==> src/rtl/mem_copy_pkg.sv <==
// Shared definitions for the memory copy engine: FSM states, word stride and alignment helpers.
package mem_copy_pkg;

  typedef enum logic [1:0] {
    ST_IDLE   = 2'd0,
    ST_READ   = 2'd1,
    ST_WRITE  = 2'd2,
    ST_FINISH = 2'd3
  } state_t;

  localparam int unsigned WORD_BYTES = 4;
  localparam logic [1:0]  ALIGN_MASK = 2'b11;

  function automatic logic is_aligned(input logic [1:0] addr_lsb);
    return ((addr_lsb & ALIGN_MASK) == 2'b00);
  endfunction

endpackage

==> src/rtl/mem_copy_engine.sv <==
// Word-at-a-time DMA copy engine driving a combinational-read / posedge-write data memory.
// Optional fill mode (repeated constant write, no reads) is enabled with MEM_COPY_FILL_EN.
module mem_copy_engine
  import mem_copy_pkg::*;
#(
  parameter int ADDR_W = 32,
  parameter int DATA_W = 32,
  parameter int LEN_W  = 8
) (
  input  logic              clock,
  input  logic              reset,
  input  logic              start,
  input  logic              abort,
  input  logic [ADDR_W-1:0] src_addr,
  input  logic [ADDR_W-1:0] dst_addr,
  input  logic [LEN_W-1:0]  word_count,
`ifdef MEM_COPY_FILL_EN
  input  logic              fill,
  input  logic [DATA_W-1:0] fill_value,
`endif
  output logic              busy,
  output logic              done,
  output logic              err,
  output logic [LEN_W-1:0]  words_done,
  output logic [ADDR_W-1:0] mem_address,
  output logic              mem_MemRead,
  output logic              mem_MemWrite,
  output logic [DATA_W-1:0] mem_WriteData,
  input  logic [DATA_W-1:0] mem_ReadData
);

  state_t              state_r;
  logic [ADDR_W-1:0]   src_ptr_r;
  logic [ADDR_W-1:0]   dst_ptr_r;
  logic [LEN_W-1:0]    remaining_r;
  logic [LEN_W-1:0]    words_done_r;
  logic                fill_r;
  logic [DATA_W-1:0]   fill_value_r;
  logic                busy_r;
  logic                done_r;
  logic                err_r;
  logic [ADDR_W-1:0]   mem_address_r;
  logic                mem_read_r;
  logic                mem_write_r;
  logic [DATA_W-1:0]   mem_wdata_r;

  logic                fill_req_s;
  logic [DATA_W-1:0]   fill_value_s;
  logic                misaligned_s;
  logic                last_word_s;
  logic [ADDR_W-1:0]   next_src_s;
  logic [ADDR_W-1:0]   next_dst_s;

`ifdef MEM_COPY_FILL_EN
  assign fill_req_s   = fill;
  assign fill_value_s = fill_value;
`else
  assign fill_req_s   = 1'b0;
  assign fill_value_s = {DATA_W{1'b0}};
`endif

  // Fill transfers never read, so only the destination must be word aligned.
  always_comb begin
    misaligned_s = 1'b0;
    if (!is_aligned(dst_addr[1:0])) begin
      misaligned_s = 1'b1;
    end else if (!fill_req_s && !is_aligned(src_addr[1:0])) begin
      misaligned_s = 1'b1;
    end else begin
      misaligned_s = 1'b0;
    end
  end

  assign last_word_s = (remaining_r == LEN_W'(1));
  assign next_src_s  = src_ptr_r + ADDR_W'(WORD_BYTES);
  assign next_dst_s  = dst_ptr_r + ADDR_W'(WORD_BYTES);

  // Transfer FSM; memory-side outputs are registered alongside the state they belong to.
  always_ff @(posedge clock or posedge reset) begin
    if (reset) begin
      state_r       <= ST_IDLE;
      src_ptr_r     <= {ADDR_W{1'b0}};
      dst_ptr_r     <= {ADDR_W{1'b0}};
      remaining_r   <= {LEN_W{1'b0}};
      words_done_r  <= {LEN_W{1'b0}};
      fill_r        <= 1'b0;
      fill_value_r  <= {DATA_W{1'b0}};
      busy_r        <= 1'b0;
      done_r        <= 1'b0;
      err_r         <= 1'b0;
      mem_address_r <= {ADDR_W{1'b0}};
      mem_read_r    <= 1'b0;
      mem_write_r   <= 1'b0;
      mem_wdata_r   <= {DATA_W{1'b0}};
    end else begin
      done_r <= 1'b0;
      case (state_r)
        ST_IDLE: begin
          if (start) begin
            src_ptr_r    <= src_addr;
            dst_ptr_r    <= dst_addr;
            remaining_r  <= word_count;
            words_done_r <= {LEN_W{1'b0}};
            fill_r       <= fill_req_s;
            fill_value_r <= fill_value_s;
            err_r        <= 1'b0;
            if (misaligned_s) begin
              err_r   <= 1'b1;
              done_r  <= 1'b1;
              state_r <= ST_FINISH;
            end else if (word_count == {LEN_W{1'b0}}) begin
              done_r  <= 1'b1;
              state_r <= ST_FINISH;
            end else if (fill_req_s) begin
              busy_r        <= 1'b1;
              mem_address_r <= dst_addr;
              mem_write_r   <= 1'b1;
              mem_wdata_r   <= fill_value_s;
              state_r       <= ST_WRITE;
            end else begin
              busy_r        <= 1'b1;
              mem_address_r <= src_addr;
              mem_read_r    <= 1'b1;
              state_r       <= ST_READ;
            end
          end else begin
            state_r <= ST_IDLE;
          end
        end

        ST_READ: begin
          mem_read_r <= 1'b0;
          if (abort) begin
            busy_r  <= 1'b0;
            done_r  <= 1'b1;
            state_r <= ST_FINISH;
          end else begin
            mem_wdata_r   <= mem_ReadData;
            mem_address_r <= dst_ptr_r;
            mem_write_r   <= 1'b1;
            state_r       <= ST_WRITE;
          end
        end

        // The write strobed this cycle always lands, even when abort is raised.
        ST_WRITE: begin
          src_ptr_r    <= next_src_s;
          dst_ptr_r    <= next_dst_s;
          remaining_r  <= remaining_r - LEN_W'(1);
          words_done_r <= words_done_r + LEN_W'(1);
          if (abort || last_word_s) begin
            busy_r      <= 1'b0;
            mem_write_r <= 1'b0;
            done_r      <= 1'b1;
            state_r     <= ST_FINISH;
          end else if (fill_r) begin
            mem_address_r <= next_dst_s;
            mem_write_r   <= 1'b1;
            mem_wdata_r   <= fill_value_r;
            state_r       <= ST_WRITE;
          end else begin
            mem_address_r <= next_src_s;
            mem_write_r   <= 1'b0;
            mem_read_r    <= 1'b1;
            state_r       <= ST_READ;
          end
        end

        ST_FINISH: begin
          state_r <= ST_IDLE;
        end

        default: begin
          busy_r      <= 1'b0;
          mem_read_r  <= 1'b0;
          mem_write_r <= 1'b0;
          state_r     <= ST_IDLE;
        end
      endcase
    end
  end

  assign busy          = busy_r;
  assign done          = done_r;
  assign err           = err_r;
  assign words_done    = words_done_r;
  assign mem_address   = mem_address_r;
  assign mem_MemRead   = mem_read_r;
  assign mem_MemWrite  = mem_write_r;
  assign mem_WriteData = mem_wdata_r;

endmodule

==> config.mk <==
export PLATFORM = asap7
export DESIGN_NAME = mem_copy_engine
export DESIGN_NICKNAME = d
export VERILOG_FILES = /design/src/rtl/mem_copy_pkg.sv /design/src/rtl/mem_copy_engine.sv
export SDC_FILE = /design/constraint.sdc
export NUM_CORES = 1
export LEC_CHECK = 0
export ABC_AREA = 1
export BUFFER_PORTS_ARGS = -buffer_cell BUFx4_ASAP7_75t_R
export CAP_MARGIN = 20
export CORE_ASPECT_RATIO = 0.6
export CORE_MARGIN = 1.5
export CORE_UTILIZATION = 45
export CORNER = TC
export DETAILED_ROUTE_END_ITERATION = 8
export HOLD_SLACK_MARGIN = 5.0
export MAX_ROUTING_LAYER = M5
export PLACE_DENSITY = 0.77
export SETUP_SLACK_MARGIN = 15.0
export SLEW_MARGIN = 30
export SYNTH_ARGS = -nofsm -noshare
export SYNTH_HDL_FRONTEND = slang
export SYNTH_SLANG_ARGS = --single-unit
==> constraint.sdc <==
# times in ps, capacitances in fF
create_clock -name clock -period 660 [get_ports clock]
set_input_delay 132 -clock clock [delete_from_list [all_inputs] [get_ports clock]]
set_output_delay 132 -clock clock [all_outputs]
set_load 2 [all_outputs]
==> results of run 1 <==
==> per-layer routing <==
layer,vias up,wire length (µm)
M1,4104,-
M2,6115,1420
M3,846,1600
M4,184,470
M5,0,203
M6,0,0
M7,-,0
==> final cells by class <==
cell class                 count  area [µm²]
tap                          102        2.97
timing repair buffer         199        20.3
clock inverter                12        1.34
fill                        1677         140
multi-input combinational    757        77.1
clock buffer                  20        5.83
tie                          151        6.60
sequential                   151        57.2
inverter                     157        6.97
==> cells in the final DEF (no fill, tap or decap), types with 16 or more instances in the layout <==
master	n
AO22x1	22
BUFx16f	16
AOI22x1	25
AND2x2	34
NOR2x1	188
AOI21x1	77
OA21x2	20
BUFx4	184
OAI21x1	79
DFFASRHQNx1	151
NAND2x1	153
AO21x1	74
INVx1	153
TIEHIx1	151
==> critical path: cells and delay by family (launching register included) <==
family                 cells  cell delay, ps
AND/OR/NAND/NOR            3             143
AO/OA/AOI/OAI              2              27
flip-flops                 1             112
buffers and inverters      4             175
==> where the power goes <==
group | internal [mW] | switching (mW) | total (mW)
Clock | 0.196 | 0.131 | 0.327
Sequential | 0.467 | 0.138 | 0.605
Combinational | 0.467 | 0.659 | 1.13
Total | 1.13 | 0.929 | 2.06
==> stage by stage <==
stage / std cells / hold WS, ps / power, mW
after CTS: 1549 / 56.1 / 2.06
after global routing: 1549 / 58.0 / 2.13
after detailed placement: 1517 / 56.5 / 1.73
after global placement: 1517 / 56.8 / 1.72
final: 1549 / 55.8 / 2.06
after floorplan: 1266 / 54.8 / 1.49
==> registers in the layout, summed over array words and instances (netlist names) <==
signal and cells:
remaining_r 8, mem_MemRead 1, done 1, err 1, dst_ptr_r 32, src_ptr_r 32
mem_WriteData 32, words_done 8, mem_MemWrite 1, state_r 2, mem_address 32, busy 1
==> final timing paths <==
kind / startpoint / endpoint / slack [ps] / depth (start not counted)
max: state_r[1] / mem_address[13] / 154 / 9
min: mem_address[0] / mem_address[0] / 56 / 1
max reg2reg: state_r[1] / mem_address[13] / 154 / 9
min reg2reg: mem_address[0] / mem_address[0] / 56 / 1
max in group asynchronous: reset / dst_ptr_r[7] / 453 / 3
min in group asynchronous: reset / mem_WriteData[18] / 67 / 2
==> kinds of logic (layout without fill, tap and decap cells) <==
logic type                after synthesis  count (layout)  synth area share [%]
and+or+nand+nor                       423             423                  26.6
AOI/OAI and AO/OA                     327             327                  25.8
buffers and inverters                 207             388                  7.31
DFF                                   151             151                  39.5
xor gates and xnor gates                7               7                 0.774
other                                   1             151                0.0302
==> reports/qor.yml, run 1 <==
initial_core_util_pct: 45.6
clkSinkCount: 151
required_ps: 718
die_y_um: 16.9
synth_area_leader_cell: "DFFASRHQNx1"
skew_ps: 8.15
grt_use_m3_pct: 17.9
dpl.hpwl_um: 2870
setup_viol: 0
cts_tree: "done"
slew_headroom_pct: 46.9
hold_buffers: 0
overflow: 0
power.density_nw_per_um2: 11500
ys_seq_area_share_pct: 39.5
fin_nets: 1542
globalRoute.busiestLayer: "M2"
cap_violations: 0
synthArstFlopShare_pct: 100
hold_viol: 0
synth_cell_types: 33
hold_path_class: "register to register"
utilization_pct: 56.1
timing.fmax_mhz: 1980
m4_usage_pct: 3.76
ys_seq_elements: 151
yosysMostFrequentCell: "NOR2x1"
antennaDiodeCount: 0
area_growth_pct: 23.0
drtIter0Drc: 247
vias: 11200
p_leak_nw: 120
placementRows: 51
grt.total_usage_pct: 13.3
synth_area_per_cell_um2: 0.130
ant_nets: 0
synth_common_cells: "NOR2x1 (188), INVx1 (155), NAND2x1 (153)"
cp_cell_sequence: "NOR2x2 -> BUFx3 -> INVx3 -> OAI21x1 -> BUFx3 -> NOR2x2 -> BUFx6f -> NOR2x1 -> AOI21x1"
max-vdd-ir-drop_v: 0.00483
setup_ws_ps: 154
grt_pass1_vias: 10200
firstDrtPassIters: 4
end_kind: "register"
synth_cells: 1116
finalMaxSlewViolations: 0
clkTransAtPathRegs_ps: 14
path_class: "register to register"
die_w_um: 26.2
grt_pass1_wl_um: 5620
dpl_cell_area_um2: 171
final_area_um2: 178
wirelength_um: 3700
grt_max_degree: 67
ys.flop_type: "DFFASRHQNx1"
cts_inserted_buffers: 17
finalCritPeriodShare_pct: 76.7
cts_setup_buffers: 0
rsz0062_at_grt: "no"
slowest_delay_ps: 112
setup_tns_ps: 0
cp.arrival_ps: 564
yosysWarnings: 1
avgViaCountPerCell: 7.26
netlist_area_um2: 145
crit_slowest_cell: "DFFASRHQNx1"
wl_per_cell_um: 2.39
clkLatencyLatePin_ps: 82
yosysTopAreaCellShare_pct: 39.5
fin_crit_ps: 506
core_area_um2: 318
drive_gt1_share_pct: 21.4
worstSetupStartpointType: "register"
pre_cts_slack_ps: 159
cts-root-buf: "BUFx8"
cts_buffer_depth: 2
cts.repair.resized: 0
cp_max_fo: 35
place.gp.congestion: 0.646
dieArea_um2: 442
status: "completed"
drc_errors: 0
synth_area_leaders: "DFFASRHQNx1 (39%), NOR2x1 (11%), NAND2x1 (9.2%), OAI21x1 (6.4%), AOI21x1 (6.2%)"
io_buffers: 184
grt_use_m2_pct: 25.3
worst_slew_pin_slew_ps: 170
htree_num_levels: 4
ioPinCount: 185
No activity file was read; power rests on OpenSTA's default activity.
==> inputs of run 2 (changes only) <==
==> constraint.sdc (replaced) <==
# times in ps, capacitances in fF
create_clock -name clock -period 510 [get_ports clock]
set_input_delay 102 -clock clock [delete_from_list [all_inputs] [get_ports clock]]
set_output_delay 102 -clock clock [all_outputs]
set_load 2 [all_outputs]
==> reports/qor.yml, run 2 (synthesis gave the netlist of run 1 again) <==
hold_path_class: "primary input to register"
r2r_slack_ps: 76  # -78 ps
overflow: 0  # unchanged
holdWs_ps: 47.2  # -8.60 ps
place.gp.congestion: 0.644  # -0.31%
cts_tree: "done"
switching_share_pct: 44.3  # -0.81 points
top_layer: "M5"
wl_per_cell_um: 2.36  # -1.2%
power.density_nw_per_um2: 15000  # +30%
cap_violations: 0  # unchanged
p_switching_mw: 1.18  # +27%
clkTransAtPathRegs_ps: 13  # about the same
setup_ws_ps: 76.3  # -77.7 ps
slew_headroom_pct: 31.0  # -16 points
final_common_cell: "NOR2x1"
required_ps: 564  # -154 ps
fin_crit_ps: 434  # -72.3 ps
grt_pass1_vias: 9968  # -2.0%
die_w_um: 26.2  # unchanged
wl_m2_um: 1370  # -3.5%
cts_inserted_buffers: 17  # unchanged
grt_max_degree: 72  # +7.5%
timing.fmax_mhz: 2310  # +17%
hold_buffers: 0  # unchanged
worstReg2RegStart: "state_r[1]"
power_mw: 2.67  # +30%
worstSetupStartpointType: "register"
wirelength_um: 3650  # -1.4%
dpl.hpwl_um: 2800  # -2.4%
dieArea_um2: 442  # unchanged
seq_power_share_pct: 29.5  # about the same
cp-startpoint: "state_r[1]"
internal_power_mw: 1.49  # +31%
rsz0062_at_grt: "no"
layout_common_cells: "NOR2x1 (188), BUFx4 (184), NAND2x1 (153), INVx1 (153)"
drive_gt1_share_pct: 21.2  # -0.16 points
htree_num_levels: 4  # unchanged
path_class: "register to register"
power.share.clock_pct: 16.1  # +0.2 points
hold_viol: 0  # unchanged
vias: 11100  # -1.3%
wl_m4_um: 491  # +4.5%
cts.repair.resized: 0  # unchanged
fin_nets: 1540  # -0.13%
setup_tns_ps: 0  # unchanged
antennaDiodeCount: 0  # unchanged
area_growth_pct: 23.0  # about the same
end_kind: "register"
instances_no_fill: 1546  # -0.19%
status: "completed"
p_leak_nw: 121  # +0.22%
regArea_um2: 57.2  # unchanged
initial_core_util_pct: 45.6  # unchanged
avgViaCountPerCell: 7.18  # -1.1%
finalCritPeriodShare_pct: 85.0  # +8.4 points
die_y_um: 16.9  # unchanged
setup_viol: 0  # unchanged
io_buffers: 184  # unchanged
wl_m3_um: 1570  # -1.9%
core_area_um2: 318  # unchanged
drtIter0Drc: 247  # unchanged
ant_nets: 0  # unchanged
finalMaxSlewViolations: 0  # unchanged
multi_input_area_um2: 77.1  # unchanged
r2r-end: "mem_address[7]"
p_comb_share_pct: 54.5  # -0.2 points
cts-root-buf: "BUFx8"
worst_slew_pin_slew_ps: 221  # +50.9 ps
cp.arrival_ps: 487  # -77 ps
ioPinCount: 185  # unchanged
grt.total_usage_pct: 13.2  # -0.17 points
clkSinkCount: 151  # unchanged
cts_setup_buffers: 0  # unchanged
skew_ps: 14.7  # +6.50 ps
cp_max_fo: 53  # +51%
endpoint: "mem_address[7]"
placementRows: 51  # unchanged
rr_worst_depth: 8  # -1
fillerInstances: 1688  # +0.66%
cts_buffer_depth: 2  # unchanged
pre_cts_slack_ps: 84.1  # -74.8 ps
firstDrtPassIters: 4  # unchanged
drc_errors: 0  # unchanged
clkLatencyLatePin_ps: 85  # +3 ps
max-vdd-ir-drop_v: 0.00748  # +55%
grt_pass1_wl_um: 5530  # -1.6%
dp_cells: 1515  # -0.13%
run 2: changes by cell type in the layout (fill, tap and decap cells not counted), sizes merged:
cell | before | now
BUF | 219 | 223
CKINVDC | 1 | 0
INV | 168 | 162
run 2: final cells by class:
type / count / area share [%]
tap: 102 / 1.67
clock buffer: 26 / 3.72
timing repair buffer: 197 / 11.4
inverter: 157 / 3.91
sequential: 151 / 32.1
clock inverter: 5 / 0.237
multi-input combinational: 757 / 43.3
tie: 151 / 3.70
run 2: worst max-delay path: stages, from the launching register on:
cell and delay (ps):
DFFASRHQNx1 106, NOR2x2 44, INVx3 15, OAI21x1 79
NOR2x2 34, BUFx6f 48, INVx1 36, NAND2x1 16
NAND2x1 13
run 2: how the worst min path moves through the flow:
stage                     from                to  slack, ps  cells past startpoint
2_1_floorplan   mem_address[0]    mem_address[0]         55                      1
5_1_grt        mem_ReadData[0]  mem_WriteData[0]         43                      2
4_1_cts           dst_addr[31]     dst_ptr_r[31]         45                      3
3_3_place_gp    mem_address[4]    mem_address[4]         57                      1
6_report          dst_addr[30]     dst_ptr_r[30]         47                      3
3_5_place_dp    mem_address[5]    mem_address[5]         57                      1
run 2: power by group through the flow:
stage	sequential [mW]	combinational (mW)	clock, mW
finish	0.786	1.45	0.429
detailed placement	0.789	1.45	0
global placement	0.786	1.43	0
CTS	0.784	1.45	0.433
global route	0.797	1.52	0.445
floorplan	0.758	1.16	0
run 2: per-layer routing:
| metal | GRT usage [%] | vias to the layer above |
|---|---|---|
| M1 | - | 4099 |
| M2 | 24.4 | 5976 |
| M3 | 17.5 | 846 |
| M4 | 4.32 | 178 |
| M5 | 3.92 | 0 |
| M6 | - | 0 |
| M7 | - | - |
run 2: per-stage QoR:
| stage | util, % | instance area (µm²) |
|---|---|---|
| floorplan | - | 152 |
| global placement | 53.8 | 171 |
| detailed placement | 53.8 | 171 |
| CTS | 56.0 | 178 |
| global route | 56.0 | 178 |
| finish | 56.0 | 178 |
==> inputs of run 3 (changes only) <==
--- a/config.mk
+++ b/config.mk
@@ -5,9 +5,8 @@
 export SDC_FILE = /design/constraint.sdc
 export NUM_CORES = 1
 export LEC_CHECK = 0
-export ABC_AREA = 1
 export BUFFER_PORTS_ARGS = -buffer_cell BUFx4_ASAP7_75t_R
-export CAP_MARGIN = 20
+export CAP_MARGIN = 10
 export CORE_ASPECT_RATIO = 0.6
 export CORE_MARGIN = 1.5
 export CORE_UTILIZATION = 45
@@ -15,7 +14,7 @@
 export DETAILED_ROUTE_END_ITERATION = 8
 export HOLD_SLACK_MARGIN = 5.0
 export MAX_ROUTING_LAYER = M5
-export PLACE_DENSITY = 0.77
+export PLACE_DENSITY = 0.78
 export SETUP_SLACK_MARGIN = 15.0
 export SLEW_MARGIN = 30
 export SYNTH_ARGS = -nofsm -noshare
==> reports/qor.yml, run 3 <==
grt_max_degree: 89  # +24%
required_ps: 568  # +4 ps
die_y_um: 16.7  # -1.5%
overflow: 0  # unchanged
status: "completed"
placementRows: 50  # -2.0%
synth_compound_area_share_pct: 30.0  # +4.1 points
worst_slew_pin_slew_ps: 168  # -52.4 ps
synth_fa_ha_area_share_pct: 0  # unchanged
area_growth_pct: 23.8
wl_m2_um: 1390  # +1.5%
rsz0062_at_grt: "no"
dpl_cell_area_um2: 165  # -3.7%
cts_buffer_depth: 2  # unchanged
power.density_nw_per_um2: 14800  # -0.84%
timing.fmax_mhz: 2540  # +10%
ys.flop_type: "DFFASRHQNx1"
grt_pass1_wl_um: 5720  # +3.4%
place.gp.congestion: 0.642  # -0.37%
setup_tns_ps: 0  # unchanged
ys_seq_elements: 151  # unchanged
skew_ps: 7.17  # -7.48 ps
cts_inserted_buffers: 17  # unchanged
yosysMostFrequentCell: "DFFASRHQNx1"
die_w_um: 25.8  # -1.6%
fin_nets: 1443  # -6.3%
finalMaxSlewViolations: 0  # unchanged
clkTransAtPathRegs_ps: 13  # about the same
cp_max_fo: 46  # -13%
cts_setup_buffers: 0  # unchanged
firstDrtPassIters: 4  # unchanged
clkLatencyLatePin_ps: 81  # -4 ps
setup_viol: 0  # unchanged
netlist_area_um2: 140  # -3.5%
synth_cells: 1033  # -7.4%
final_area_um2: 173  # -2.9%
wl_m4_um: 523  # +6.5%
antennaDiodeCount: 0  # unchanged
wirelength_um: 3750  # +2.8%
yosysTopAreaCellShare_pct: 40.9  # +1.5 points
avgViaCountPerCell: 8.06  # +12%
synth_area_leader_cell: "DFFASRHQNx1"
end_kind: "register"
synthArstFlopShare_pct: 100  # unchanged
drc_errors: 0  # unchanged
synth_cell_types: 40  # +21%
p_leak_nw: 127  # +5.3%
grt_pass1_vias: 10400  # +3.9%
synthXorXnorAreaFrac_pct: 1.38  # +0.60 points
hold_viol: 0  # unchanged
drtIter0Drc: 356  # +44%
layout_common_cells: "BUFx4 (184), DFFASRHQNx1 (151), TIEHIx1 (151)"
clkSinkCount: 151  # unchanged
cp.arrival_ps: 452  # -35 ps
synth_area_leaders: "DFFASRHQNx1 (41%), AO21x1 (6.6%), OA21x2 (5.6%), INVx1 (4.4%), BUFx2 (3.9%)"
synth_common_cells: "DFFASRHQNx1 (151), INVx1 (141), AO21x1 (106)"
cap_violations: 0  # unchanged
final_common_cell: "BUFx4"
synth_simple_gate_area_share_pct: 19.2  # -7.4 points
dieArea_um2: 429  # -3.0%
wl_m3_um: 1660  # +5.3%
wl_per_cell_um: 2.59  # +9.7%
core_area_um2: 307  # -3.6%
io_buffers: 184  # unchanged
grt.total_usage_pct: 13.6  # +0.48 points
initial_core_util_pct: 45.6  # about the same
ant_nets: 0  # unchanged
ioPinCount: 185  # unchanged
cts-root-buf: "BUFx8"
fin_crit_ps: 394  # -39.3 ps
yosysWarnings: 1  # unchanged
finalCritPeriodShare_pct: 77.3  # -7.7 points
vias: 11700  # +5.2%
slew_headroom_pct: 47.4  # +16 points
synth_area_per_cell_um2: 0.135  # +4.2%
path_class: "register to register"
cts_tree: "done"
htree_num_levels: 4  # unchanged
synth_comb_area_leader: "compound AO/OA/AOI/OAI gates"
ys_seq_area_share_pct: 40.9  # +1.5 points
worstSetupStartpointType: "register"
hold_path_class: "primary input to async pin"
hold_buffers: 0  # unchanged
cts.repair.resized: 0  # unchanged
drive_gt1_share_pct: 33.4  # +12 points
max-vdd-ir-drop_v: 0.00598  # -20%
dpl.hpwl_um: 2740  # -2.1%
-- run 3: changes by cell type after synthesis, sizes merged, moves of 21 or more --
cell,previous run,this run
AO21,74,106
OA21,20,77
OAI21,79,32
AND3,12,40
OR2,4,51
NAND2,153,29
BUF,50,77
OR3,8,58
NOR2,191,38
AOI21,77,15
OA211,1,22
OR4,2,28
-- run 3: area by class of cell --
class	instances	area, µm²
multi-input combinational	663	70.7
timing repair buffer	210	22.2
tie	151	6.60
clock inverter	8	0.685
fill	1603	134
sequential	151	57.2
tap	100	2.92
inverter	141	6.21
clock buffer	24	6.58
-- run 3: final timing paths --
kind	from	to	slack (ps)	cells past startpoint
setup / recovery	state_r[1]	mem_address[1]	116	6
hold reg to reg	mem_address[19]	mem_address[19]	57	1
min in group clock	word_count[7]	remaining_r[7]	50	3
max in group asynchronous	reset	mem_address[20]	336	4
hold / removal	reset	mem_WriteData[4]	42	2
setup reg to reg	state_r[1]	mem_address[1]	116	6
-- run 3: metal layers --
metal | vias to the layer above | track usage [%] | share of wire (%)
M5 | 0 | 3.56 | 4.7
M1 | 4105 | - | -
M6 | 0 | - | 0
M2 | 6426 | 25.8 | 37
M3 | 983 | 18.5 | 44
M7 | - | - | 0
M4 | 161 | 3.84 | 14
-- run 3: kinds of logic after synthesis --
group / count (synthesis)
compound gates: 363
simple gates: 288
buf+inv: 218
flops: 151
xor+xnor: 12
other cells: 1
-- run 3: report_power, final --
part / total (mW) / internal [mW] / switching (mW) / leakage, nW
Sequential: 0.768 / 0.604 / 0.164 / 26.9
Combinational: 1.36 / 0.679 / 0.682 / 89.2
Clock: 0.439 / 0.278 / 0.162 / 11.1
-- run 3: critical path: stages, from the launching register on --
cell	delay, ps
DFFASRHQNx1	62
BUFx3	69
AND3x1	46
BUFx3	48
AOI211x1	67
OR4x1	62
OAI21x1	10
-- run 3: per-stage QoR --
step                cells  utilization, %  worst slack, ps  total power [mW]  hold slack (ps)
floorplan            1183               -              178              1.82             54.8
global placement     1411            53.6             86.7              2.10             57.0
detailed placement   1413            53.7             84.2              2.12             57.3
CTS                  1445            56.1             85.1              2.56             46.6
global route         1448            56.4             94.2              2.66             39.6
finish               1448            56.4              116              2.57             41.9
